Note: the PDK is modified. The flow below ran on ASAP7 with modified .lib files, in which the cells' delays, pin capacitances and power were randomly rescaled. The results are therefore not those of the original ASAP7. The other PDK files (.lef, .gds, wire RC) are unchanged.

$ cat config.mk
export PLATFORM = asap7
export DESIGN_NAME = instr_issue_unit_flat
export DESIGN_NICKNAME = d
export VERILOG_FILES = /design/src/rtl/instr_issue_unit_pkg.sv /design/src/rtl/instr_issue_unit_if.sv /design/src/rtl/instr_issue_unit_skid_buf.sv /design/src/rtl/instr_issue_unit.sv /design/src/flat_wrapper.sv
export SDC_FILE = /design/constraint.sdc
export NUM_CORES = 1
export LEC_CHECK = 0
export BUFFER_PORTS_ARGS = -buffer_cell BUFx4_ASAP7_75t_R
export CAP_MARGIN = 20
export CORE_AREA = 2.5 2.5 18.5 18.7
export CORNER = TC
export CTS_CLUSTER_DIAMETER = 40
export DETAILED_ROUTE_END_ITERATION = 10
export DIE_AREA = 0 0 21 21.2
export PLACE_DENSITY = 0.61
export RECOVER_POWER = 100
export REMOVE_ABC_BUFFERS = 1
export SKIP_CTS_REPAIR_TIMING = 1
export SLEW_MARGIN = 20
export SYNTH_ARGS = -nofsm -noshare
export SYNTH_HDL_FRONTEND = slang
export SYNTH_SLANG_ARGS = --single-unit
export TC_NLDM_LIB_FILES = /design/modified/asap7sc7p5t_AO_RVT_TT_nldm_211120.lib /design/modified/asap7sc7p5t_INVBUF_RVT_TT_nldm_220122.lib /design/modified/asap7sc7p5t_OA_RVT_TT_nldm_211120.lib /design/modified/asap7sc7p5t_SIMPLE_RVT_TT_nldm_211120.lib /design/modified/asap7sc7p5t_SEQ_RVT_TT_nldm_220123.lib
$ cat constraint.sdc
# times in ps, capacitances in fF
create_clock -name clk -period 390 [get_ports clk]
set_clock_uncertainty 20 [all_clocks]
set_input_delay 78 -clock clk [delete_from_list [all_inputs] [get_ports clk]]
set_output_delay 78 -clock clk [all_outputs]
set_load 2 [all_outputs]
$ cat src/rtl/instr_issue_unit_pkg.sv
// Shared definitions for the instruction issue unit and the ALU decode stage:
// FSM state encodings, instruction field positions and the halt opcode default.
package instr_issue_unit_pkg;

    localparam int ADDR_W_DEFAULT = 10;
    localparam int INSTR_W        = 32;

    // Instruction field offsets (shared with the ALU decoder)
    localparam int OPC_MSB = 31;
    localparam int OPC_LSB = 26;
    localparam int RS_LSB  = 21;
    localparam int RT_LSB  = 16;
    localparam int RD_LSB  = 11;
    localparam int IMM_W   = 16;

    localparam logic [5:0] HALT_OPCODE_DEFAULT = 6'b111111;

    typedef enum logic [1:0] {
        ST_IDLE   = 2'd0,
        ST_RUN    = 2'd1,
        ST_HALTED = 2'd2
    } state_e;

    // Extract the opcode field of an instruction word
    function automatic logic [5:0] get_opcode(input logic [INSTR_W-1:0] word);
        return word[OPC_MSB:OPC_LSB];
    endfunction

endpackage

$ cat src/rtl/instr_issue_unit_if.sv
// Bus bundle of the issue unit: instruction-memory read port plus the issue port
// toward the ALU. The issue unit is the master of both.
interface instr_issue_unit_if #(
    parameter int ADDR_W = 10
) ();
    logic              imem_en;
    logic [ADDR_W-1:0] imem_addr;
    logic [31:0]       imem_rdata;
    logic              alu;
    logic [31:0]       instruction;
    logic [ADDR_W-1:0] issue_pc;

    modport master (
        output imem_en, imem_addr, alu, instruction, issue_pc,
        input  imem_rdata
    );

    modport slave (
        input  imem_en, imem_addr, alu, instruction, issue_pc,
        output imem_rdata
    );
endinterface

$ cat src/rtl/instr_issue_unit_skid_buf.sv
// Output register plus one skid entry. A read that returns while the ALU is
// stalled parks in the skid entry; the skid word always issues before newer data.
// Flush drops the skid and the returning word; halt drops them and records the
// halt word address as issue_pc.
module issue_skid_buf
    import instr_issue_unit_pkg::*;
#(
    parameter int         ADDR_W      = 10,
    parameter logic [5:0] HALT_OPCODE = HALT_OPCODE_DEFAULT
) (
    input  logic              clk,
    input  logic              rst_n,
    input  logic              in_valid_i,
    input  logic [31:0]       in_data_i,
    input  logic [ADDR_W-1:0] in_pc_i,
    input  logic              stall_i,
    input  logic              flush_i,
    input  logic              halt_i,
    output logic              cand_halt_o,
    output logic              skid_valid_o,
    output logic              out_valid_o,
    output logic [31:0]       out_data_o,
    output logic [ADDR_W-1:0] out_pc_o
);

    logic              skid_valid_q, skid_valid_d;
    logic [31:0]       skid_data_q,  skid_data_d;
    logic [ADDR_W-1:0] skid_pc_q,    skid_pc_d;
    logic              out_valid_q,  out_valid_d;
    logic [31:0]       out_data_q,   out_data_d;
    logic [ADDR_W-1:0] out_pc_q,     out_pc_d;
    logic              cand_valid_s;
    logic [31:0]       cand_data_s;
    logic [ADDR_W-1:0] cand_pc_s;

    // Issue candidate: the skid word has priority over the word returning from imem
    always_comb begin
        cand_valid_s = skid_valid_q || in_valid_i;
        if (skid_valid_q) begin
            cand_data_s = skid_data_q;
            cand_pc_s   = skid_pc_q;
        end else begin
            cand_data_s = in_data_i;
            cand_pc_s   = in_pc_i;
        end
        cand_halt_o = cand_valid_s && (get_opcode(cand_data_s) == HALT_OPCODE);
    end

    // Next-state of skid entry and output register
    always_comb begin
        skid_valid_d = skid_valid_q;
        skid_data_d  = skid_data_q;
        skid_pc_d    = skid_pc_q;
        out_valid_d  = 1'b0;
        out_data_d   = out_data_q;
        out_pc_d     = out_pc_q;
        if (flush_i) begin
            skid_valid_d = 1'b0;
        end else if (stall_i) begin
            if (in_valid_i) begin
                skid_valid_d = 1'b1;
                skid_data_d  = in_data_i;
                skid_pc_d    = in_pc_i;
            end else begin
                skid_valid_d = skid_valid_q;
            end
        end else if (halt_i) begin
            skid_valid_d = 1'b0;
            out_pc_d     = cand_pc_s;
        end else if (cand_valid_s) begin
            out_valid_d = 1'b1;
            out_data_d  = cand_data_s;
            out_pc_d    = cand_pc_s;
            if (skid_valid_q && in_valid_i) begin
                skid_valid_d = 1'b1;
                skid_data_d  = in_data_i;
                skid_pc_d    = in_pc_i;
            end else begin
                skid_valid_d = 1'b0;
            end
        end else begin
            skid_valid_d = 1'b0;
        end
    end

    // Skid and output registers
    always_ff @(posedge clk or negedge rst_n) begin
        if (!rst_n) begin
            skid_valid_q <= 1'b0;
            skid_data_q  <= 32'd0;
            skid_pc_q    <= {ADDR_W{1'b0}};
            out_valid_q  <= 1'b0;
            out_data_q   <= 32'd0;
            out_pc_q     <= {ADDR_W{1'b0}};
        end else begin
            skid_valid_q <= skid_valid_d;
            skid_data_q  <= skid_data_d;
            skid_pc_q    <= skid_pc_d;
            out_valid_q  <= out_valid_d;
            out_data_q   <= out_data_d;
            out_pc_q     <= out_pc_d;
        end
    end

    assign skid_valid_o = skid_valid_q;
    assign out_valid_o  = out_valid_q;
    assign out_data_o   = out_data_q;
    assign out_pc_o     = out_pc_q;

endmodule

$ cat src/rtl/instr_issue_unit.sv
// Instruction issue unit: fetches words from a synchronous imem and issues them
// in program order to the ALU, with stall back-pressure, PC redirect and halt.
// FSM and PC counter live here; buffering lives in issue_skid_buf.
module instr_issue_unit
    import instr_issue_unit_pkg::*;
#(
    parameter int                ADDR_W      = ADDR_W_DEFAULT,
    parameter logic [ADDR_W-1:0] RESET_PC    = {ADDR_W{1'b0}},
    parameter logic [5:0]        HALT_OPCODE = HALT_OPCODE_DEFAULT
) (
    input  logic                 clk,
    input  logic                 rst_n,
    input  logic                 start,
    input  logic                 stall,
    input  logic                 redirect_valid,
    input  logic [ADDR_W-1:0]    redirect_pc,
    instr_issue_unit_if.master   bus,
    output logic                 halted,
    output logic                 busy
);

    state_e            state_q, state_d;
    logic [ADDR_W-1:0] pc_q, pc_d;
    logic              inflight_q;
    logic [ADDR_W-1:0] inflight_pc_q;
    logic              run_s, flush_s, halt_s, fetch_en_s;
    logic              cand_halt_s, skid_valid_s;
    logic              out_valid_s;
    logic [31:0]       out_data_s;
    logic [ADDR_W-1:0] out_pc_s;

    // Control decode: flush, halt at the issue point, and fetch permission
    always_comb begin
        run_s   = (state_q == ST_RUN);
        flush_s = run_s && redirect_valid;
        if (run_s && !stall && !redirect_valid && cand_halt_s) begin
            halt_s = 1'b1;
        end else begin
            halt_s = 1'b0;
        end
        fetch_en_s = run_s && !stall && !redirect_valid && !halt_s && !skid_valid_s;
    end

    // FSM next state and PC update
    always_comb begin
        state_d = state_q;
        pc_d    = pc_q;
        case (state_q)
            ST_IDLE, ST_HALTED: begin
                if (start) begin
                    state_d = ST_RUN;
                    pc_d    = RESET_PC;
                end else begin
                    state_d = state_q;
                end
            end
            ST_RUN: begin
                if (flush_s) begin
                    pc_d = redirect_pc;
                end else if (halt_s) begin
                    state_d = ST_HALTED;
                end else if (fetch_en_s) begin
                    pc_d = pc_q + {{(ADDR_W-1){1'b0}}, 1'b1};
                end else begin
                    pc_d = pc_q;
                end
            end
            default: begin
                state_d = ST_IDLE;
                pc_d    = RESET_PC;
            end
        endcase
    end

    // FSM state, PC and in-flight read tracking
    always_ff @(posedge clk or negedge rst_n) begin
        if (!rst_n) begin
            state_q       <= ST_IDLE;
            pc_q          <= RESET_PC;
            inflight_q    <= 1'b0;
            inflight_pc_q <= {ADDR_W{1'b0}};
        end else begin
            state_q       <= state_d;
            pc_q          <= pc_d;
            inflight_q    <= fetch_en_s;
            inflight_pc_q <= fetch_en_s ? pc_q : inflight_pc_q;
        end
    end

    issue_skid_buf #(
        .ADDR_W      (ADDR_W),
        .HALT_OPCODE (HALT_OPCODE)
    ) u_skid (
        .clk          (clk),
        .rst_n        (rst_n),
        .in_valid_i   (inflight_q),
        .in_data_i    (bus.imem_rdata),
        .in_pc_i      (inflight_pc_q),
        .stall_i      (stall),
        .flush_i      (flush_s),
        .halt_i       (halt_s),
        .cand_halt_o  (cand_halt_s),
        .skid_valid_o (skid_valid_s),
        .out_valid_o  (out_valid_s),
        .out_data_o   (out_data_s),
        .out_pc_o     (out_pc_s)
    );

    assign bus.imem_en     = fetch_en_s;
    assign bus.imem_addr   = fetch_en_s ? pc_q : {ADDR_W{1'b0}};
    assign bus.alu         = out_valid_s;
    assign bus.instruction = out_data_s;
    assign bus.issue_pc    = out_pc_s;
    assign halted          = (state_q == ST_HALTED);
    assign busy            = (state_q == ST_RUN);

endmodule

$ cat src/flat_wrapper.sv
// flat-port wrapper written by rule: the top's interface ports become plain ports
module instr_issue_unit_flat import instr_issue_unit_pkg::*;
#(
    parameter int                ADDR_W      = ADDR_W_DEFAULT,
    parameter logic [ADDR_W-1:0] RESET_PC    = {ADDR_W{1'b0}},
    parameter logic [5:0]        HALT_OPCODE = HALT_OPCODE_DEFAULT
)
  (clk, rst_n, start, stall, redirect_valid, redirect_pc, halted, busy, bus_imem_en, bus_imem_addr, bus_alu, bus_instruction, bus_issue_pc, bus_imem_rdata);
  instr_issue_unit_if #(.ADDR_W(ADDR_W)) bus_i ();
  input  logic clk;
  input  logic rst_n;
  input  logic start;
  input  logic stall;
  input  logic redirect_valid;
  input  logic [ADDR_W-1:0] redirect_pc;
  output logic halted;
  output logic busy;
  output wire logic [$bits(bus_i.imem_en)-1:0] bus_imem_en;
  output wire logic [$bits(bus_i.imem_addr)-1:0] bus_imem_addr;
  output wire logic [$bits(bus_i.alu)-1:0] bus_alu;
  output wire logic [$bits(bus_i.instruction)-1:0] bus_instruction;
  output wire logic [$bits(bus_i.issue_pc)-1:0] bus_issue_pc;
  input wire logic [$bits(bus_i.imem_rdata)-1:0] bus_imem_rdata;
  assign bus_imem_en = bus_i.imem_en;
  assign bus_imem_addr = bus_i.imem_addr;
  assign bus_alu = bus_i.alu;
  assign bus_instruction = bus_i.instruction;
  assign bus_issue_pc = bus_i.issue_pc;
  assign bus_i.imem_rdata = bus_imem_rdata;
  instr_issue_unit #(.ADDR_W(ADDR_W), .RESET_PC(RESET_PC), .HALT_OPCODE(HALT_OPCODE)) u_core (.clk(clk), .rst_n(rst_n), .start(start), .stall(stall), .redirect_valid(redirect_valid), .redirect_pc(redirect_pc), .bus(bus_i), .halted(halted), .busy(busy));
endmodule
$ cat asap7_excerpts/config.mk
# Excerpt of asap7/config.mk
# A value set with ?= is a default, which the design's own settings replace.
export DONT_USE_CELLS          = *x1p*_ASAP7* *xp*_ASAP7*
export DONT_USE_CELLS          += SDF* ICG*
export IO_PLACER_H             ?= M4
export IO_PLACER_V             ?= M5
export PLACE_DENSITY ?= 0.60
export MIN_ROUTING_LAYER       ?= M2
export MIN_CLK_ROUTING_LAYER   ?= M4
export MAX_ROUTING_LAYER       ?= M7
$ cat asap7_excerpts/tech.lef
# Excerpt of asap7/lef/asap7_tech_1x_201209.lef
LAYER M1
  TYPE ROUTING ;
  DIRECTION VERTICAL ;
  PITCH 0.036 ;
  WIDTH 0.018 ;
END M1
LAYER M2
  TYPE ROUTING ;
  DIRECTION HORIZONTAL ;
  WIDTH 0.018 ;
  PITCH 0.045 0.036 ;
END M2
LAYER M3
  TYPE ROUTING ;
  DIRECTION VERTICAL ;
  PITCH 0.036 ;
  WIDTH 0.018 ;
END M3
LAYER M4
  TYPE ROUTING ;
  DIRECTION HORIZONTAL ;
  PITCH 0.048 ;
  WIDTH 0.024 ;
END M4
LAYER M5
  TYPE ROUTING ;
  DIRECTION VERTICAL ;
  PITCH 0.048 ;
  WIDTH 0.024 ;
END M5
LAYER M6
  TYPE ROUTING ;
  DIRECTION HORIZONTAL ;
  PITCH 0.064 ;
  WIDTH 0.032 ;
END M6
LAYER M7
  TYPE ROUTING ;
  DIRECTION VERTICAL ;
  PITCH 0.064 ;
  WIDTH 0.032 ;
  TYPE ROUTING ;
  DIRECTION VERTICAL ;
END M7
# Excerpt of asap7/lef/asap7sc7p5t_28_R_1x_220121a.lef
SITE asap7sc7p5t
  CLASS CORE ;
  SIZE 0.054 BY 0.270 ;
END asap7sc7p5t
$ cat asap7_excerpts/setRC.tcl
# Excerpt of asap7/setRC.tcl
# Resistance in kohm and capacitance in fF, per um of wire. Final timing uses extracted values instead.
set_layer_rc -layer M2 -resistance 4.62311E-02 -capacitance 1.84542E-01
set_layer_rc -layer M3 -resistance 3.63251E-02 -capacitance 1.53955E-01
set_layer_rc -layer M4 -resistance 2.03083E-02 -capacitance 1.89434E-01
set_layer_rc -layer M5 -resistance 1.93005E-02 -capacitance 1.71593E-01
set_layer_rc -layer M6 -resistance 1.18619E-02 -capacitance 1.76146E-01
set_layer_rc -layer M7 -resistance 1.25311E-02 -capacitance 1.47030E-01
set_wire_rc -signal -resistance 3.23151E-02 -capacitance 1.73323E-01
set_wire_rc -clock -resistance 5.13971E-02 -capacitance 1.44549E-01
$ cat asap7_excerpts/modified/cells.lib
/* Modified .lib (not the original ASAP7 values) */
/* Excerpt of the modified library that the flow read. Cells: for some kinds of gate, the type with
   the most instances after synthesis (run 1). It also covers part of the worst setup path after
   layout (run 1). Some of that path's arcs have their delay table, with only the index points near
   the path's slews and loads. Where several tables fit an arc's edges, the slowest sets its delay;
   tables that set no delay on this path are left out. The other tables are samples, cut to their
   first index points. All files have the units and conditions of the first. Other cells, attributes
   and tables are omitted. */
/* /design/modified/asap7sc7p5t_AO_RVT_TT_nldm_211120.lib (modified) */
library (asap7sc7p5t_AO_RVT_TT_nldm_211120) {
  delay_model : table_lookup;
  capacitive_load_unit (1,ff);
  leakage_power_unit : "1pW";
  time_unit : "1ps";
  voltage_unit : "1V";
  nom_voltage : 0.7;
  lu_table_template (delay_template_7x7_x1) {
    variable_1 : input_net_transition;
    variable_2 : total_output_net_capacitance;
  }
  power_lut_template (power_template_7x7_x1) {
    variable_1 : input_transition_time;
    variable_2 : total_output_net_capacitance;
  }
  cell (AO32x1_ASAP7_75t_R) {
    area : 0.11664;
    pin (Y) {
      direction : output;
      function : "(A1 * A2 * A3) + (B1 * B2)";
      max_capacitance : 46.08;
      timing () {
        related_pin : "B2";
        timing_sense : positive_unate;
        timing_type : combinational;
        when : "(A1 * A2 * !A3 * B1)";
        cell_rise (delay_template_7x7_x1) {
          index_1 ("5, 10, 20");
          index_2 ("0.72, 1.44, 2.88");
          values ( \
            "18.1572, 21.3133, 26.6553", \
            "19.0551, 22.2174, 27.5507", \
            "20.86, 24.0184, 29.3551" \
          );
        }
      }
    }
    pin (A1) {
      direction : input;
      capacitance : 0.356703;
    }
    pin (A2) {
      direction : input;
      capacitance : 0.295979;
    }
    pin (A3) {
      direction : input;
      capacitance : 0.330382;
    }
    pin (B1) {
      direction : input;
      capacitance : 0.314566;
    }
    pin (B2) {
      direction : input;
      capacitance : 0.284804;
    }
  }
  cell (AOI21x1_ASAP7_75t_R) {
    area : 0.11664;
    leakage_power () {
      value : 171.395;
    }
    pin (Y) {
      direction : output;
      function : "(!A1 * !B) + (!A2 * !B)";
      max_capacitance : 23.04;
      internal_power () {
        related_pin : "B";
        when : "(!A1 * !A2)";
        rise_power (power_template_7x7_x1) {
          index_1 ("5, 10, 20");
          index_2 ("0.36, 0.72, 1.44");
          values ( \
            "0.286632, 0.291093, 0.296535", \
            "0.280141, 0.285688, 0.290706", \
            "0.279844, 0.279776, 0.281517" \
          );
        }
      }
    }
    pin (A1) {
      direction : input;
      capacitance : 0.789889;
    }
    pin (A2) {
      direction : input;
      capacitance : 0.683935;
    }
    pin (B) {
      direction : input;
      capacitance : 0.805403;
    }
  }
}
/* /design/modified/asap7sc7p5t_INVBUF_RVT_TT_nldm_220122.lib (modified) */
library (asap7sc7p5t_INVBUF_RVT_TT_nldm_211120) {
  lu_table_template (delay_template_7x7_x1) {
    variable_1 : input_net_transition;
    variable_2 : total_output_net_capacitance;
  }
  cell (BUFx2_ASAP7_75t_R) {
    area : 0.0729;
    leakage_power () {
      value : 244.203;
    }
    pin (Y) {
      direction : output;
      function : "A";
      max_capacitance : 92.16;
    }
    pin (A) {
      direction : input;
      capacitance : 0.523593;
    }
  }
  cell (BUFx6f_ASAP7_75t_R) {
    area : 0.1458;
    pin (Y) {
      direction : output;
      function : "A";
      max_capacitance : 184.32;
      timing () {
        related_pin : "A";
        timing_sense : positive_unate;
        timing_type : combinational;
        cell_fall (delay_template_7x7_x1) {
          index_1 ("10, 20");
          index_2 ("2.88, 5.76, 11.52");
          values ( \
            "17.6858, 19.9362, 23.7036", \
            "21.2604, 23.4789, 27.2467" \
          );
        }
      }
    }
    pin (A) {
      direction : input;
      capacitance : 1.17881;
    }
  }
  cell (INVx1_ASAP7_75t_R) {
    area : 0.04374;
    leakage_power () {
      value : 56.2747;
    }
    pin (Y) {
      direction : output;
      function : "!A";
      max_capacitance : 46.08;
      timing () {
        related_pin : "A";
        timing_sense : negative_unate;
        timing_type : combinational;
        cell_rise (delay_template_7x7_x1) {
          index_1 ("5, 10");
          index_2 ("0.72, 1.44");
          values ( \
            "6.63086, 9.4476", \
            "8.35139, 11.1513" \
          );
        }
      }
    }
    pin (A) {
      direction : input;
      capacitance : 0.489743;
    }
  }
}
/* /design/modified/asap7sc7p5t_OA_RVT_TT_nldm_211120.lib (modified) */
library (asap7sc7p5t_OA_RVT_TT_nldm_211120) {
  lu_table_template (delay_template_7x7_x1) {
    variable_1 : input_net_transition;
    variable_2 : total_output_net_capacitance;
  }
  cell (OA21x2_ASAP7_75t_R) {
    area : 0.10206;
    leakage_power () {
      value : 167.153;
    }
    pin (Y) {
      direction : output;
      function : "(A1 * B) + (A2 * B)";
      max_capacitance : 92.16;
      timing () {
        related_pin : "A1";
        timing_sense : positive_unate;
        timing_type : combinational;
        cell_rise (delay_template_7x7_x1) {
          index_1 ("5, 10");
          index_2 ("1.44, 2.88, 5.76");
          values ( \
            "12.6209, 14.8276, 18.6577", \
            "13.531, 15.7361, 19.5614" \
          );
        }
      }
    }
    pin (A1) {
      direction : input;
      capacitance : 0.4382;
    }
    pin (A2) {
      direction : input;
      capacitance : 0.462064;
    }
    pin (B) {
      direction : input;
      capacitance : 0.452397;
    }
  }
}
/* /design/modified/asap7sc7p5t_SIMPLE_RVT_TT_nldm_211120.lib (modified) */
library (asap7sc7p5t_SIMPLE_RVT_TT_nldm_211120) {
  lu_table_template (delay_template_7x7_x1) {
    variable_1 : input_net_transition;
    variable_2 : total_output_net_capacitance;
  }
  power_lut_template (power_template_7x7_x1) {
    variable_1 : input_transition_time;
    variable_2 : total_output_net_capacitance;
  }
  cell (AND3x1_ASAP7_75t_R) {
    area : 0.08748;
    leakage_power () {
      value : 85.646;
    }
    pin (Y) {
      direction : output;
      function : "(A * B * C)";
      max_capacitance : 46.08;
      internal_power () {
        related_pin : "C";
        rise_power (power_template_7x7_x1) {
          index_1 ("5, 10, 20");
          index_2 ("0.72, 1.44, 2.88");
          values ( \
            "0.0865348, 0.0903096, 0.0943668", \
            "0.0836892, 0.087291, 0.0913725", \
            "0.079494, 0.0827619, 0.0847894" \
          );
        }
      }
    }
    pin (A) {
      direction : input;
      capacitance : 0.412828;
    }
    pin (B) {
      direction : input;
      capacitance : 0.387111;
    }
    pin (C) {
      direction : input;
      capacitance : 0.386603;
    }
  }
  cell (AND5x2_ASAP7_75t_R) {
    area : 0.2916;
    pin (Y) {
      direction : output;
      function : "(A * B * C * D * E)";
      max_capacitance : 368.64;
      timing () {
        related_pin : "B";
        timing_sense : positive_unate;
        timing_type : combinational;
        cell_rise (delay_template_7x7_x1) {
          index_1 ("10, 20");
          index_2 ("5.76, 11.52");
          values ( \
            "44.7465, 57.4763", \
            "47.0493, 59.781" \
          );
        }
      }
    }
    pin (A) {
      direction : input;
      capacitance : 0.698191;
    }
    pin (B) {
      direction : input;
      capacitance : 0.66428;
    }
    pin (C) {
      direction : input;
      capacitance : 0.684473;
    }
    pin (D) {
      direction : input;
      capacitance : 0.663333;
    }
    pin (E) {
      direction : input;
      capacitance : 0.654454;
    }
  }
  cell (NAND2x1_ASAP7_75t_R) {
    area : 0.08748;
    leakage_power () {
      value : 163.312;
    }
    pin (Y) {
      direction : output;
      function : "(!A) + (!B)";
      max_capacitance : 46.08;
      timing () {
        related_pin : "A";
        timing_sense : negative_unate;
        timing_type : combinational;
        cell_rise (delay_template_7x7_x1) {
          index_1 ("5, 10");
          index_2 ("0.72, 1.44, 2.88");
          values ( \
            "10.9997, 14.1418, 20.2702", \
            "12.818, 16.0632, 22.1712" \
          );
        }
      }
    }
    pin (A) {
      direction : input;
      capacitance : 0.653521;
    }
    pin (B) {
      direction : input;
      capacitance : 0.653618;
    }
  }
  cell (NOR2x1_ASAP7_75t_R) {
    area : 0.08748;
    leakage_power () {
      value : 148.534;
    }
    pin (Y) {
      direction : output;
      function : "(!A * !B)";
      max_capacitance : 46.08;
    }
    pin (A) {
      direction : input;
      capacitance : 0.801088;
    }
    pin (B) {
      direction : input;
      capacitance : 0.813744;
    }
  }
  cell (NOR2x2_ASAP7_75t_R) {
    area : 0.1458;
    pin (Y) {
      direction : output;
      function : "(!A * !B)";
      max_capacitance : 92.16;
      timing () {
        related_pin : "B";
        timing_sense : negative_unate;
        timing_type : combinational;
        cell_fall (delay_template_7x7_x1) {
          index_1 ("5, 10, 20");
          index_2 ("1.44, 2.88");
          values ( \
            "5.68389, 7.51253", \
            "6.88055, 8.7222", \
            "8.85285, 11.2088" \
          );
        }
      }
    }
    pin (A) {
      direction : input;
      capacitance : 1.54463;
    }
    pin (B) {
      direction : input;
      capacitance : 1.64066;
    }
  }
  cell (OR2x6_ASAP7_75t_R) {
    area : 0.17496;
    pin (Y) {
      direction : output;
      function : "(A) + (B)";
      max_capacitance : 184.32;
      timing () {
        related_pin : "B";
        timing_sense : positive_unate;
        timing_type : combinational;
        cell_rise (delay_template_7x7_x1) {
          index_1 ("5, 10, 20, 40");
          index_2 ("2.88, 5.76, 11.52, 23.04");
          values ( \
            "15.8271, 17.9431, 21.5231, 27.993", \
            "17.0896, 19.2167, 22.8096, 29.2749", \
            "19.9383, 22.0513, 25.647, 32.1092", \
            "24.978, 27.1785, 30.7268, 37.1716" \
          );
        }
      }
    }
    pin (A) {
      direction : input;
      capacitance : 0.782905;
    }
    pin (B) {
      direction : input;
      capacitance : 0.772248;
    }
  }
  cell (OR3x1_ASAP7_75t_R) {
    area : 0.08748;
    leakage_power () {
      value : 80.0171;
    }
    pin (Y) {
      direction : output;
      function : "(A) + (B) + (C)";
      max_capacitance : 46.08;
    }
    pin (A) {
      direction : input;
      capacitance : 0.455462;
    }
    pin (B) {
      direction : input;
      capacitance : 0.425858;
    }
    pin (C) {
      direction : input;
      capacitance : 0.426078;
    }
  }
  cell (TIEHIx1_ASAP7_75t_R) {
    area : 0.04374;
    leakage_power () {
      value : 1.11358;
    }
    pin (H) {
      direction : output;
      function : "1";
    }
  }
}
/* /design/modified/asap7sc7p5t_SEQ_RVT_TT_nldm_220123.lib (modified) */
library (asap7sc7p5t_SEQ_RVT_TT_nldm_220123) {
  lu_table_template (delay_template_7x7) {
    variable_1 : input_net_transition;
    variable_2 : total_output_net_capacitance;
  }
  power_lut_template (passive_power_template_7x1) {
    variable_1 : input_transition_time;
  }
  cell (DFFASRHQNx1_ASAP7_75t_R) {
    area : 0.37908;
    leakage_power () {
      value : 311.639;
    }
    pin (QN) {
      direction : output;
      function : "IQN";
      max_capacitance : 46.08;
      timing () {
        related_pin : "CLK";
        timing_sense : non_unate;
        timing_type : rising_edge;
        cell_rise (delay_template_7x7) {
          index_1 ("20, 40, 80");
          index_2 ("2.88, 5.76");
          values ( \
            "44.1592, 53.0441", \
            "47.6708, 56.5583", \
            "52.6494, 61.5368" \
          );
        }
      }
    }
    pin (CLK) {
      direction : input;
      capacitance : 0.347174;
      internal_power () {
        when : "(!D * !RESETN * !SETN * !QN)";
        rise_power (passive_power_template_7x1) {
          index_1 ("5, 10, 20");
          values ( \
            "0.301726, 0.298442, 0.292928" \
          );
        }
      }
    }
    pin (D) {
      direction : input;
      capacitance : 0.421259;
    }
    pin (RESETN) {
      direction : input;
      capacitance : 0.554842;
    }
    pin (SETN) {
      direction : input;
      capacitance : 0.809588;
    }
    ff (IQN,IQNN) {
      clear : "!SETN";
      clocked_on : "CLK";
      next_state : "!D";
      preset : "!RESETN";
    }
  }
}
# results with the modified .lib
Word level (Yosys, flattened, before mapping)
Index checks and enable logic that the tools add are counted.
Storage, ports and cells
  word-level logic and storage cells: 83
  flip-flop bits (word level): 109
  output and inout port bits: 56
Operators by class
  equality and inequality tests: 11
  reductions and logical operators: 23
  bitwise operators: 3
  mux-type cells: 35
  add/sub/neg operators: 1
Operators with widths (number)
  $mux W32: 6
  $mux W10: 13
  $pmux W10 S2: 1
  $mux W1: 11
  $add A10 B1 Y10 const B: 1
  $reduce_and A3 Y1: 3
  $logic_and A1 B1 Y1: 8
  $eq A6 B6 Y1 const B: 1
  $mux W2: 3
  $ne A2 B2 Y1 const B: 3
  $ne A3 B1 Y1 const B: 2
  $reduce_bool A2 Y1: 3
  $reduce_and A5 Y1: 1
  $logic_not A1 Y1: 4
  $ne A2 B1 Y1 const B: 2
  $pmux W2 S2: 1
  $reduce_and A4 Y1: 1
  $ne A3 B2 Y1 const B: 1
  $not A1 Y1: 3
  $eq A2 B1 Y1 const B: 1
  $eq A2 B2 Y1 const B: 1
  $logic_not A2 Y1: 1
  $reduce_or A2 Y1: 1
  $logic_or A1 B1 Y1: 1

Logic depth before layout (Yosys ltp)
Gate-level depths: netlist (run 1).
  word-level depth: 12
  depth in mapped cells: 9
  mapped depth without buffers: 6

Hierarchy
From an unflattened synthesis (run 1), not the netlist that was laid out.
Second synthesis, totals
  cells, all modules: 647
  area total of the unflattened synthesis: 87.393 µm²
By module, submodules not included
  issue_skid_buf: cells each 474, area an instance 65.027 µm², sequential area each 32.601 µm², instances 1
  instr_issue_unit: cells each 173, area an instance 22.366 µm², sequential area each 8.719 µm², instances 1

Worst setup path after synthesis (run 1)
OpenSTA, ideal clock, no wires.
  path kind: input port to output port
  start point: in redirect_valid
  end point: out bus_imem_en
  stages on the path: 6
  data required time: 292.0 ps
  slack: 58.0 ps
  arrival: 234.0 ps
  cells stage by stage: INVx1 -> AND3x1 -> AND5x1 -> OR2x2 -> INVx2 -> BUFx3
On the way
  cells in the longest elaborated chain, start to end: 7
Ends and longest elaborated chain
  from (decl): line flat_wrapper.sv:14  | input logic redirect_valid;
  $logic_not A1 Y1 (*): line instr_issue_unit.sv:36, instr_issue_unit.sv:41
  $logic_and A1 B1 Y1 (*): line instr_issue_unit.sv:36, instr_issue_unit.sv:41
  $logic_and A1 B1 Y1: line instr_issue_unit.sv:36  | if (run_s && !stall && !redirect_valid && cand_halt_s) begin
  $mux W1: line instr_issue_unit.sv:36
  $logic_not A1 Y1: line instr_issue_unit.sv:41  | fetch_en_s = run_s && !stall && !redirect_valid && !halt_s && !skid_valid_s;
  $logic_and A1 B1 Y1 (*) (2 in series): line instr_issue_unit.sv:41
  to (decl): line flat_wrapper.sv:18  | output wire logic [$bits(bus_i.imem_en)-1:0] bus_imem_en;
Every way passes the cells marked *; elsewhere a longest branch is shown, timed or not.

Worst setup path after layout (run 1)
  start point: reg u_core.u_skid.skid_valid_q (netlist: u_core.u_skid.skid_valid_o)
  end point: out bus_imem_addr[6]
On the way
  cells in the longest elaborated chain, start to end: 9
  elaborated cells between the ends (all ways): 11
  classes of those cells: eq/ne (1); mux (3); reduce/logical (7)
Ends and longest elaborated chain
  from (decl): line instr_issue_unit_skid_buf.sv:26  | logic skid_valid_q, skid_valid_d;
  from (signal assigned): line instr_issue_unit_skid_buf.sv:96  | skid_valid_q <= skid_valid_d;
  $mux W32: line instr_issue_unit_skid_buf.sv:39  | if (skid_valid_q) begin
  $eq A6 B6 Y1: line instr_issue_unit_skid_buf.sv:46  | cand_halt_o = cand_valid_s && (get_opcode(cand_data_s) == HALT_OPCODE);
  $logic_and A1 B1 Y1: line instr_issue_unit_skid_buf.sv:46
  $logic_and A1 B1 Y1: line instr_issue_unit.sv:36
  $mux W1: line instr_issue_unit.sv:36
  $logic_not A1 Y1: line instr_issue_unit.sv:41
  $logic_and A1 B1 Y1: line instr_issue_unit.sv:41
  $logic_and A1 B1 Y1 (*): line instr_issue_unit.sv:41
  $mux W10 (*): line instr_issue_unit.sv:110  | assign bus.imem_addr = fetch_en_s ? pc_q : {ADDR_W{1'b0}};
  to (decl): line flat_wrapper.sv:19  | output wire logic [$bits(bus_i.imem_addr)-1:0] bus_imem_addr;
Marked as above.

Use of the excerpt's cells after synthesis (run 1)
Instances and area
  DFFASRHQNx1: number 109, area of all instances 41.320 µm²
  INVx1: number 92, area of all instances 4.024 µm²
  AND3x1: number 77, area of all instances 6.736 µm²
  OA21x2: number 56, area of all instances 5.715 µm²
  AOI21x1: number 53, area of all instances 6.182 µm²
  NAND2x1: number 43, area of all instances 3.762 µm²
  BUFx2: number 43, area of all instances 3.135 µm²
  AO32x1: number 12, area of all instances 1.400 µm²
  OR3x1: number 10, area of all instances 0.875 µm²
  NOR2x1: number 8, area of all instances 0.700 µm²
  BUFx6f: number 5, area of all instances 0.729 µm²
  TIEHIx1: number 1, area of all instances 0.044 µm²
  types not in the excerpt (17): number 142, area of all instances 13.486 µm²
  total: number 651, area of all instances 88.107 µm²

Cell delays on the worst setup path of the routed design (run 1)
Loads are pin plus wire capacitance. Wire resistance can move a delay away from a plain table lookup.
Launch
  path kind: flip-flop to output port
  launch clock arrival: 65.5 ps
Arc by arc
  DFFASRHQNx1: arc CLK->QN, edge in and out rise->rise, wire delay to the input 0.0 ps, input slew 27.7 ps, load capacitance 5.65 fF, cell delay 53.7 ps
  AND4x1: arc B->Y, edge in and out rise->rise, wire delay to the input 0.8 ps, input slew 40.4 ps, load capacitance 1.02 fF, cell delay 36.3 ps
  AO32x1: arc B2->Y, edge in and out rise->rise, wire delay to the input 0.0 ps, input slew 17.0 ps, load capacitance 1.07 fF, cell delay 21.8 ps
  AND5x2: arc B->Y, edge in and out rise->rise, wire delay to the input 0.1 ps, input slew 13.3 ps, load capacitance 1.69 fF, cell delay 36.5 ps
  OR2x6: arc B->Y, edge in and out rise->rise, wire delay to the input 0.2 ps, input slew 17.0 ps, load capacitance 7.43 fF, cell delay 22.1 ps
  BUFx6f: arc A->Y, edge in and out rise->rise, wire delay to the input 0.3 ps, input slew 13.7 ps, load capacitance 4.24 fF, cell delay 18.4 ps
  NOR2x2: arc B->Y, edge in and out rise->fall, wire delay to the input 1.1 ps, input slew 11.7 ps, load capacitance 1.31 fF, cell delay 7.0 ps
  BUFx6f: arc A->Y, edge in and out fall->fall, wire delay to the input 0.2 ps, input slew 13.0 ps, load capacitance 2.23 fF, cell delay 18.2 ps
At the end point
  arrival: 282.4 ps
  data required time: 292.0 ps
  slack: 9.6 ps

# results with the modified .lib
==> results of run 1 <==
sequential cells by signal (all words and copies together) (netlist names):
signal                      flops
u_core.inflight_pc_q           10
u_core.inflight_q               1
u_core.pc_q                    10
u_core.state_q                  2
u_core.u_skid.out_data_o       32
u_core.u_skid.out_pc_o         10
u_core.u_skid.out_valid_o       1
u_core.u_skid.skid_data_q      32
u_core.u_skid.skid_pc_q        10
u_core.u_skid.skid_valid_o      1
stage by stage:
step,instances,util,setup slack (ps),power (mW),cell area (um2)
2_1_floorplan,675,-,-135,0.907,85.8
3_3_place_gp,913,0.399,9.83,1.09,101
3_5_place_dp,913,0.399,8.13,1.09,101
4_1_cts,929,0.409,-26.6,1.33,104
5_1_grt,937,0.416,-1.90,1.38,106
6_report,937,0.416,9.56,1.33,106
worst min path at each step:
stage / start / cells after the start / to
2_1_floorplan: u_core.u_skid.skid_pc_q[0]$_DFFE_PN0P_ / 1 / u_core.u_skid.skid_pc_q[0]$_DFFE_PN0P_
3_3_place_gp: u_core.u_skid.skid_pc_q[5]$_DFFE_PN0P_ / 1 / u_core.u_skid.skid_pc_q[5]$_DFFE_PN0P_
3_5_place_dp: u_core.u_skid.skid_pc_q[8]$_DFFE_PN0P_ / 1 / u_core.u_skid.skid_pc_q[8]$_DFFE_PN0P_
4_1_cts: u_core.u_skid.skid_pc_q[8]$_DFFE_PN0P_ / 1 / u_core.u_skid.skid_pc_q[8]$_DFFE_PN0P_
5_1_grt: rst_n / 2 / u_core.u_skid.out_data_o[16]$_DFFE_PN0P_
6_report: u_core.u_skid.skid_pc_q[8]$_DFFE_PN0P_ / 1 / u_core.u_skid.skid_pc_q[8]$_DFFE_PN0P_
cell type report:
type	instances	area, um2
sequential	109	41.3
tie	109	4.77
fill	1310	148
tap	118	3.44
inverter	93	4.17
clock buffer	14	2.35
clock inverter	2	0.160
timing repair inverter	1	0.102
timing repair buffer	127	13.2
multi-input combinational	364	36.1
power groups by stage:
stage | Sequential (mW) | Clock (mW) | Combinational (mW)
after CTS | 0.629 | 0.249 | 0.453
after global placement | 0.640 | 0 | 0.450
final | 0.629 | 0.245 | 0.454
after global routing | 0.638 | 0.258 | 0.484
after floorplan | 0.630 | 0 | 0.277
after detailed placement | 0.642 | 0 | 0.452
critical path, delay by kind of cell, from the launching register on:
family	cells	cell delay, ps
AO/OA/AOI/OAI	1	22
buffers and inverters	2	37
flip-flops	1	54
AND/OR/NAND/NOR	4	102
kinds of logic (layout without fill, tap and decap cells):
| family | after synthesis | after routing |
|---|---|---|
| AOI/OAI and AO/OA | 189 | 189 |
| DFF | 109 | 109 |
| buffers and inverters | 177 | 237 |
| other | 1 | 109 |
| and+or+nand+nor | 175 | 175 |
cell usage in the layout (no fill, tap or decap), drive strengths merged:
cell,count
AND2,25
AND3,77
AND4,1
AND5,1
AO21,50
AO22,1
AO32,12
AOI21,53
AOI211,2
AOI22,2
BUF,141
DFFASRHQN,109
INV,96
NAND2,45
NOR2,8
NOR3,1
OA21,56
OA211,6
OA22,2
OAI21,5
OR2,3
OR3,10
OR4,2
OR5,2
TIEHI,109
routing by layer:
layer  vias up  global-route usage  share of wire
M1        2324                   -              -
M2        3443               0.125           0.41
M3         275              0.0953           0.44
M4          56              0.0233           0.10
M5           2              0.0174          0.040
M6           0                   0              0
M7           -                   0              0
==> impl_metrics.py, run 1 <==
metrics = {
    "status": {
        "outcome": "complete, no violations",
    },
    "power": {
        "pwr-share-clk": 0.184,
        "leakage_nw": 102,
        "p_int_uw": 982,
        "peakVddDrop_mv": 4.67,
        "p_sw_frac": 0.260,
        "p_comb_frac": 0.342,
        "p_per_area_nw_per_um2": 12600,
        "p_seq_frac": 0.474,
        "switching_power_uw": 345,
    },
    "sta": {
        "tns_ps": 0,
        "final.min_clock_period_ps": 380,
        "setup_viol": 0,
        "clock.fmax_ghz": 2.63,
        "hold_ws_ps": 12.8,
        "post-route-period-util": 0.975,
        "tightest_slew_ps": 211,
        "maxSlewViolCount": 0,
        "rsz0062_at_grt": "yes",
        "slew_headroom": 0.341,
        "finalHoldViolations": 0,
    },
    "final_layout": {
        "nets": 861,
        "antenna_cells": 0,
        "drive_above_1_share": 0.297,
        "area_delta_synth_final_pct": 19.9,
    },
    "setup_path": {
        "rr_endpoint": "u_core.pc_q[0]$_DFFE_PN0P_",
        "arrival_ps": 282,
        "rrSetupSlack_ps": 86,
        "critPathMaxStageDelay_ps": 54,
        "path_cells": "AND4x1 > AO32x1 > AND5x2 > OR2x6 > BUFx6f > NOR2x2 > BUFx6f",
        "critPathMaxFanout": 7,
        "cpMostUsedCell": "BUFx6f",
        "crit_path_start_kind": "flop",
        "reg2reg_from": "u_core.u_skid.skid_valid_o$_DFFE_PN0P_",
        "rr_worst_depth": 7,
        "cp-end-kind": "output port",
        "critPathSlowestCell": "DFFASRHQNx1",
        "cp_data_required_time_ps": 292,
        "critical_path_class": "reg2out",
        "cp-endpoint": "bus_imem_addr[6]",
        "cp-startpoint": "u_core.u_skid.skid_valid_o$_DFFE_PN0P_",
    },
    "synth": {
        "yosys.area_share.simple": 0.177,
        "ys_warn_count": 1,
        "netlist_area_um2": 88.1,
        "synth_area_leader_cell": "DFFASRHQNx1",
        "yosys.area.top_type_share": 0.469,
        "synth-seq-cells": 109,
        "synthTopCellsByCount": "DFFASRHQNx1 (109), INVx1 (92), AND3x1 (77), OA21x2 (56), AOI21x1 (53)",
        "async_reset_ff_frac": 1.00,
        "netlist_top_cells_area": "DFFASRHQNx1 (47%), AND3x1 (7.6%), AOI21x1 (7.0%)",
        "synth_comb_area_leader": "compound AO/OA/AOI/OAI gates",
        "synthAdderAreaFrac": 0,
        "synth-compound-area-share": 0.227,
        "synth_xor_xnor_area_share": 0,
        "synth-main-ff-cell": "DFFASRHQNx1",
        "yosysUniqueCellTypes": 29,
        "synth_cells": 651,
        "ys_seq_area_frac": 0.469,
        "synth.avg_cell_area_um2": 0.135,
        "synth.most_common_cell": "DFFASRHQNx1",
    },
    "floorplan": {
        "num_rows": 59,
        "io_pins": 103,
        "start_util": 0.347,
        "fp.dieArea_um2": 445,
        "die_h_um": 21.2,
        "die_w_um": 21,
        "fp.coreArea_um2": 254,
    },
    "global_route": {
        "grt.total_usage": 0.0529,
        "overflow": 0,
        "grt_start_max_net_pins": 110,
        "grt_pass1_wl_mm": 3.06,
        "grt_pass1_vias": 5547,
    },
    "route": {
        "via_per_inst": 6.51,
        "wl_m2_um": 813,
        "wl_m4_um": 202,
        "postRouteAntennaNets": 0,
        "drt_iter0_drc": 154,
        "routed-wl-m3_um": 874,
        "post_drt_wl_per_cell_um": 2.10,
        "route.detailed.drc": 0,
        "drt-total-wl_mm": 1.97,
        "vias": 6100,
        "drtPass1Iterations": 3,
    },
    "clock_tree": {
        "htree_levels": 3,
        "clockBufferDepth": 2,
        "clk_latency_ps": 66,
        "cts_tree": "built",
        "cts_buffers": 9,
        "clkSinkCount": 109,
        "cts_root_buf": "BUFx4",
        "cts.clk_slew.worst_paths_ps": 29,
    },
    "run": {
        "cap_violations": 0,
    },
    "placement": {
        "port_buffers": 102,
        "place_congestion": 0.503,
        "hpwl_mm": 1.36,
    },
    "worst_hold_path": {
        "worstHoldPathType": "reg2reg",
    },
}
No activity file was read; power rests on OpenSTA's default activity.
==> run 2: changes to the inputs <==
--- a/config.mk
+++ b/config.mk
@@ -7,12 +7,12 @@
 export LEC_CHECK = 0
 export BUFFER_PORTS_ARGS = -buffer_cell BUFx4_ASAP7_75t_R
 export CAP_MARGIN = 20
-export CORE_AREA = 2.5 2.5 18.5 18.7
+export CORE_AREA = 2.5 2.5 22.2 22.4
 export CORNER = TC
 export CTS_CLUSTER_DIAMETER = 40
 export DETAILED_ROUTE_END_ITERATION = 10
-export DIE_AREA = 0 0 21 21.2
-export PLACE_DENSITY = 0.61
+export DIE_AREA = 0 0 24.7 24.9
+export PLACE_DENSITY = 0.48
 export RECOVER_POWER = 100
 export REMOVE_ABC_BUFFERS = 1
 export SKIP_CTS_REPAIR_TIMING = 1
==> constraint.sdc (replaced) <==
# times in ps, capacitances in fF
create_clock -name clk -period 310 [get_ports clk]
set_clock_uncertainty 20 [all_clocks]
set_input_delay 62 -clock clk [delete_from_list [all_inputs] [get_ports clk]]
set_output_delay 62 -clock clk [all_outputs]
set_load 2 [all_outputs]
# results with the modified .lib
==> run 2 against run 1 <==
The flow now finishes with violations (setup timing); worst setup slack lost 57 ps; sequential power grew 25%; critical path depth grew 1; first-iteration DRC count shrank 18%; total power grew 30%; register-to-register slack lost 61 ps; via count grew 2.5%; count of clock-buffer cells in the layout grew 1; die area grew 38%.
==> impl_metrics.py, run 2 (synthesized netlist as in run 1, its figures left out) <==
metrics = {
    "status": {
        "outcome": "finished with violations",
        "violations": "setup timing",
    },
    "final_layout": {
        "drive_above_1_share": 0.313,
        "nets": 882,
        "final_cell_mix": "DFFASRHQNx1 (109), TIEHIx1 (109), BUFx4 (99), INVx1 (92), AND3x1 (77)",
        "antenna_cells": 0,
        "area_delta_synth_final_pct": 23.9,
    },
    "clock_tree": {
        "cts_root_buf": "BUFx4",
        "clk_latency_ps": 70,
        "clkSinkCount": 109,
        "htree_levels": 3,
        "cts_tree": "built",
        "clockBufferDepth": 2,
        "cts.clk_slew.worst_paths_ps": 30,
        "cts_buffers": 9,
    },
    "sta": {
        "maxSlewViolCount": 0,
        "final.min_clock_period_ps": 358,
        "slew_headroom": 0.445,
        "post-route-period-util": 1.15,
        "rsz0062_at_grt": "yes",
        "setup_viol": 11,
        "tightest_slew_ps": 178,
        "finalWorstSetupSlack_ps": -47.7,
        "hold_ws_ps": 8.61,
        "finalHoldViolations": 0,
        "clock.fmax_ghz": 2.80,
    },
    "setup_path": {
        "arrival_ps": 276,
        "critPathMaxFanout": 5,
        "crit_path_start_kind": "flop",
        "rrSetupSlack_ps": 25,
        "cp-end-kind": "output port",
        "cp_data_required_time_ps": 228,
        "critical_path_class": "reg2out",
    },
    "run": {
        "cap_violations": 0,
    },
    "global_route": {
        "grt_pass1_vias": 5621,
        "grt_pass1_wl_mm": 3.33,
        "grt.total_usage": 0.0432,
        "grt_start_max_net_pins": 67,
        "overflow": 0,
    },
    "floorplan": {
        "fp.dieArea_um2": 615,
        "io_pins": 103,
        "fp.coreArea_um2": 382,
        "die_h_um": 24.9,
        "die_w_um": 24.7,
        "num_rows": 72,
        "start_util": 0.231,
    },
    "route": {
        "route.detailed.drc": 0,
        "postRouteAntennaNets": 0,
        "vias": 6250,
        "post_drt_wl_per_cell_um": 2.24,
        "drt_iter0_drc": 126,
        "drtPass1Iterations": 4,
        "drt-total-wl_mm": 2.20,
        "via_per_inst": 6.35,
    },
    "power": {
        "p_per_area_nw_per_um2": 15800,
        "peakVddDrop_mv": 4.23,
        "leakage_nw": 110,
    },
    "placement": {
        "port_buffers": 102,
        "dp_slack_ps": -42.0,
        "hpwl_mm": 1.57,
        "place_congestion": 0.523,
    },
    "worst_hold_path": {
        "worstHoldPathType": "in2reg",
    },
}
[run 2: changes by cell type in the layout (fill, tap and decap cells not counted), moves of 2 or more]
| cell | change |
|---|---|
| BUFx6f | +8 |
| BUFx3 | +11 |
| AND2x2 | -5 |
| BUFx2 | +3 |
| BUFx4f | -2 |
| AND2x4 | +5 |
| BUFx5 | +2 |
[run 2: metrics by stage]
step / cells / area, um2 / util / setup TNS, ps / power (mW)
floorplan: 675 / 85.8 / - / -20467 / 1.14
global placement: 962 / 105 / 0.274 / -489 / 1.39
detailed placement: 962 / 105 / 0.274 / -492 / 1.39
CTS: 978 / 107 / 0.281 / -803 / 1.73
global route: 984 / 109 / 0.286 / -655 / 1.79
finish: 984 / 109 / 0.286 / -500 / 1.72
[run 2: worst paths after layout]
kind,to,cells after the start,from
max,bus_imem_addr[3],8,u_core.u_skid.skid_valid_o$_DFFE_PN0P_
min,u_core.u_skid.skid_data_q[24]$_DFFE_PN0P_,3,bus_imem_rdata[24]
max reg2reg,u_core.u_skid.skid_data_q[1]$_DFFE_PN0P_,8,u_core.u_skid.skid_valid_o$_DFFE_PN0P_
min reg2reg,u_core.u_skid.skid_pc_q[2]$_DFFE_PN0P_,1,u_core.u_skid.skid_pc_q[2]$_DFFE_PN0P_
max in group asynchronous,u_core.u_skid.out_data_o[2]$_DFFE_PN0P_,3,rst_n
min in group asynchronous,u_core.u_skid.skid_data_q[28]$_DFFE_PN0P_,2,rst_n
[run 2: per-layer routing]
| metal | GRT usage | vias to the layer above | share of wire | wire, um |
|---|---|---|---|---|
| M1 | - | 2366 | - | - |
| M7 | 0 | - | 0 | 0 |
| M2 | 0.0970 | 3533 | 0.41 | 907 |
| M3 | 0.0785 | 285 | 0.45 | 982 |
| M5 | 0.0136 | 2 | 0.044 | 97 |
| M6 | 0 | 0 | 0 | 0 |
| M4 | 0.0232 | 64 | 0.097 | 214 |
[run 2: layout make-up]
type,count,area [um2]
clock buffers,15,2.67
flip-flops and latches,109,41.3
inverters,93,4.17
fillers,1783,273
multi-input cells,364,36.4
clock inverters,1,0.0875
well taps,144,4.20
tie cells,109,4.77
repair buffers,148,15.4
repair inverters,1,0.102
[run 2: report_power, final]
part           internal (mW)  switching (mW)
clock                  0.214           0.126
sequential             0.695          0.0936
combinational          0.365           0.225
total                   1.27           0.445
[run 2: worst max-delay path, stage by stage (launching register included)]
cell and delay [ps]:
DFFASRHQNx1 45, BUFx6f 23, OR3x1 27, OAI21x1 5
AND5x2 36, OR2x6 22, INVx5 8, AND2x2 20
BUFx6f 17
==> run 3: changes to the inputs <==
--- a/config.mk
+++ b/config.mk
@@ -7,11 +7,11 @@
 export LEC_CHECK = 0
 export BUFFER_PORTS_ARGS = -buffer_cell BUFx4_ASAP7_75t_R
 export CAP_MARGIN = 20
-export CORE_AREA = 2.5 2.5 22.2 22.4
+export CORE_AREA = 2.5 2.5 22.1 22.3
 export CORNER = TC
 export CTS_CLUSTER_DIAMETER = 40
 export DETAILED_ROUTE_END_ITERATION = 10
-export DIE_AREA = 0 0 24.7 24.9
+export DIE_AREA = 0 0 24.6 24.8
 export PLACE_DENSITY = 0.48
 export RECOVER_POWER = 100
 export REMOVE_ABC_BUFFERS = 1
@@ -19,5 +19,7 @@
 export SLEW_MARGIN = 20
 export SYNTH_ARGS = -nofsm -noshare
 export SYNTH_HDL_FRONTEND = slang
+export SYNTH_HIERARCHICAL = 1
+export SYNTH_MINIMUM_KEEP_SIZE = 0
 export SYNTH_SLANG_ARGS = --single-unit
 export TC_NLDM_LIB_FILES = /design/modified/asap7sc7p5t_AO_RVT_TT_nldm_211120.lib /design/modified/asap7sc7p5t_INVBUF_RVT_TT_nldm_220122.lib /design/modified/asap7sc7p5t_OA_RVT_TT_nldm_211120.lib /design/modified/asap7sc7p5t_SIMPLE_RVT_TT_nldm_211120.lib /design/modified/asap7sc7p5t_SEQ_RVT_TT_nldm_220123.lib
# results with the modified .lib
==> run 3 against run 2 <==
Hold slack better by 0.85 ps; count of clock-buffer cells in the layout is 3 lower; sequential cell count stayed put; die area is 0.80% lower; design area is 2.8% higher; critical endpoint is now bus_imem_addr[7]; total power is 34% higher; fmax is 9.1% lower; the run still ends with setup timing unresolved; largest power group is now combinational cells.
==> impl_metrics.py, run 3 <==
metrics = {
    "power": {
        "p_per_area_nw_per_um2": 20600,
        "leakage_nw": 122,
        "peakVddDrop_mv": 3.99,
    },
    "final_layout": {
        "final_core_util": 0.295,
        "drive_above_1_share": 0.382,
        "final_cells": 1009,
        "final_cell_mix": "DFFASRHQNx1 (109), TIEHIx1 (109), AO21x1 (102), BUFx4 (99), NOR2x1 (85)",
        "area_delta_synth_final_pct": 28.4,
        "antenna_cells": 0,
        "nets": 907,
        "fill_cells": 1773,
    },
    "route": {
        "route.detailed.drc": 0,
        "postRouteAntennaNets": 0,
        "vias": 6176,
        "via_per_inst": 6.12,
        "post_drt_wl_per_cell_um": 2.28,
        "drt_iter0_drc": 155,
        "drtPass1Iterations": 4,
        "drt-total-wl_mm": 2.30,
    },
    "floorplan": {
        "die_h_um": 24.8,
        "fp.coreArea_um2": 380,
        "die_w_um": 24.6,
        "io_pins": 103,
        "start_util": 0.230,
        "fp.dieArea_um2": 610,
        "num_rows": 72,
    },
    "synth": {
        "synth-compound-area-share": 0.215,
        "synth_cells": 647,
        "synth_xor_xnor_area_share": 0.00184,
        "yosys.area_share.simple": 0.173,
        "synth.most_common_cell": "DFFASRHQNx1",
        "synthAdderAreaFrac": 0,
        "yosysUniqueCellTypes": 33,
        "synth_comb_area_leader": "compound AO/OA/AOI/OAI gates",
        "async_reset_ff_frac": 1.00,
        "synth-seq-cells": 109,
        "synthTopCellsByCount": "DFFASRHQNx1 (109), AO21x1 (103), NOR2x1 (87), INVx1 (78), BUFx2 (58)",
        "ys_seq_area_frac": 0.473,
        "yosys.area.top_type_share": 0.473,
        "synth-main-ff-cell": "DFFASRHQNx1",
        "netlist_area_um2": 87.4,
        "synth_area_leader_cell": "DFFASRHQNx1",
        "netlist_top_cells_area": "DFFASRHQNx1 (47%), AO21x1 (10%), NOR2x1 (8.7%)",
        "synth.avg_cell_area_um2": 0.135,
        "ys_warn_count": 34,
    },
    "setup_path": {
        "rrSetupSlack_ps": -15,
        "cp_data_required_time_ps": 228,
        "cp-end-kind": "output port",
        "crit_path_start_kind": "flop",
        "critical_path_class": "reg2out",
        "arrival_ps": 312,
        "critPathMaxFanout": 7,
    },
    "clock_tree": {
        "clk_latency_ps": 70,
        "cts_buffers": 9,
        "cts_root_buf": "BUFx4",
        "clkSinkCount": 109,
        "cts.clk_slew.worst_paths_ps": 32,
        "cts_tree": "built",
        "htree_levels": 3,
        "clockBufferDepth": 2,
    },
    "global_route": {
        "grt_pass1_wl_mm": 3.12,
        "grt_start_max_net_pins": 80,
        "grt.total_usage": 0.0411,
        "overflow": 0,
        "grt_pass1_vias": 5221,
    },
    "sta": {
        "clock.fmax_ghz": 2.54,
        "final.min_clock_period_ps": 394,
        "slew_headroom": 0.458,
        "finalWorstSetupSlack_ps": -83.7,
        "hold_ws_ps": 9.45,
        "setup_viol": 47,
        "tightest_slew_ps": 173,
        "finalHoldViolations": 0,
        "post-route-period-util": 1.27,
        "rsz0062_at_grt": "yes",
        "maxSlewViolCount": 0,
    },
    "placement": {
        "place_congestion": 0.521,
        "port_buffers": 102,
        "dp_cells": 933,
        "hpwl_mm": 1.50,
        "dp_slack_ps": -40.4,
    },
    "status": {
        "violations": "setup timing",
        "outcome": "finished with violations",
    },
    "run": {
        "cap_violations": 0,
    },
    "worst_hold_path": {
        "worstHoldPathType": "in2reg",
    },
}
[run 3: changes by cell type after synthesis, moves of 15 or more]
cell / previous run / this run
AO21x1: 50 / 103
AND2x2: 25 / 4
BUFx2: 43 / 58
AND3x1: 77 / 12
OR2x2: 3 / 35
NAND2x1: 43 / 12
AOI21x1: 53 / 1
NOR2x1: 8 / 87
[run 3: cell type report]
class,count,area (um2),area share
clock buffer,12,2.11,0.0188
clock inverter,4,0.846,0.00754
tie,109,4.77,0.0425
multi-input combinational,356,34.5,0.308
sequential,109,41.3,0.368
inverter,82,3.82,0.0341
timing repair buffer,193,20.6,0.183
tap,144,4.20,0.0374
[run 3: final timing paths]
| check | to | startpoint | cells past startpoint |
|---|---|---|---|
| setup / recovery | bus_imem_addr[7] | u_core/u_skid/skid_valid_o$_DFFE_PN0P_ | 9 |
| hold / removal | u_core/pc_q[2]$_DFFE_PN0P_ | redirect_pc[2] | 3 |
| setup reg to reg | u_core/u_skid/skid_data_q[4]$_DFFE_PN0P_ | u_core/u_skid/skid_valid_o$_DFFE_PN0P_ | 13 |
| hold reg to reg | u_core/u_skid/out_pc_o[4]$_DFFE_PN0P_ | u_core/u_skid/out_pc_o[4]$_DFFE_PN0P_ | 2 |
| max in group asynchronous | u_core/u_skid/skid_data_q[25]$_DFFE_PN0P_ | rst_n | 3 |
| min in group asynchronous | u_core/u_skid/out_data_o[26]$_DFFE_PN0P_ | rst_n | 2 |
[run 3: per-stage QoR]
step	instance area (um2)	total power, mW	TNS (ps)
global route	112	2.41	-2071
global placement	102	1.91	-1525
detailed placement	102	1.91	-1661
CTS	105	2.22	-978
finish	112	2.31	-1097
floorplan	83.8	1.53	-15661
[run 3: logic make-up after synthesis]
logic type,count (synthesis)
xor+xnor,1
simple gates,169
flops,109
buf+inv,181
other cells,2
compound gates,185
[run 3: report_power, final]
part           switching [mW]  total, mW  internal, mW
Clock                   0.136      0.315         0.179
Sequential              0.106      0.898         0.792
Combinational           0.428       1.09         0.665
[run 3: worst max-delay path, stage by stage, from the launching register on]
cell,delay [ps]
DFFASRHQNx1,51
BUFx3,23
NOR2x1,6
AO21x1,18
OA211x2,22
OR3x1,23
AOI211x1,20
BUFx3,30
AND3x1,29
BUFx6f,19
[run 3: layer usage]
layer	up-vias	GRT usage	wire [um]
M7	-	0	0
M6	0	0	0
M5	2	0.0140	83
M4	65	0.0213	173
M3	254	0.0766	1060
M2	3509	0.0897	989
M1	2346	-	-
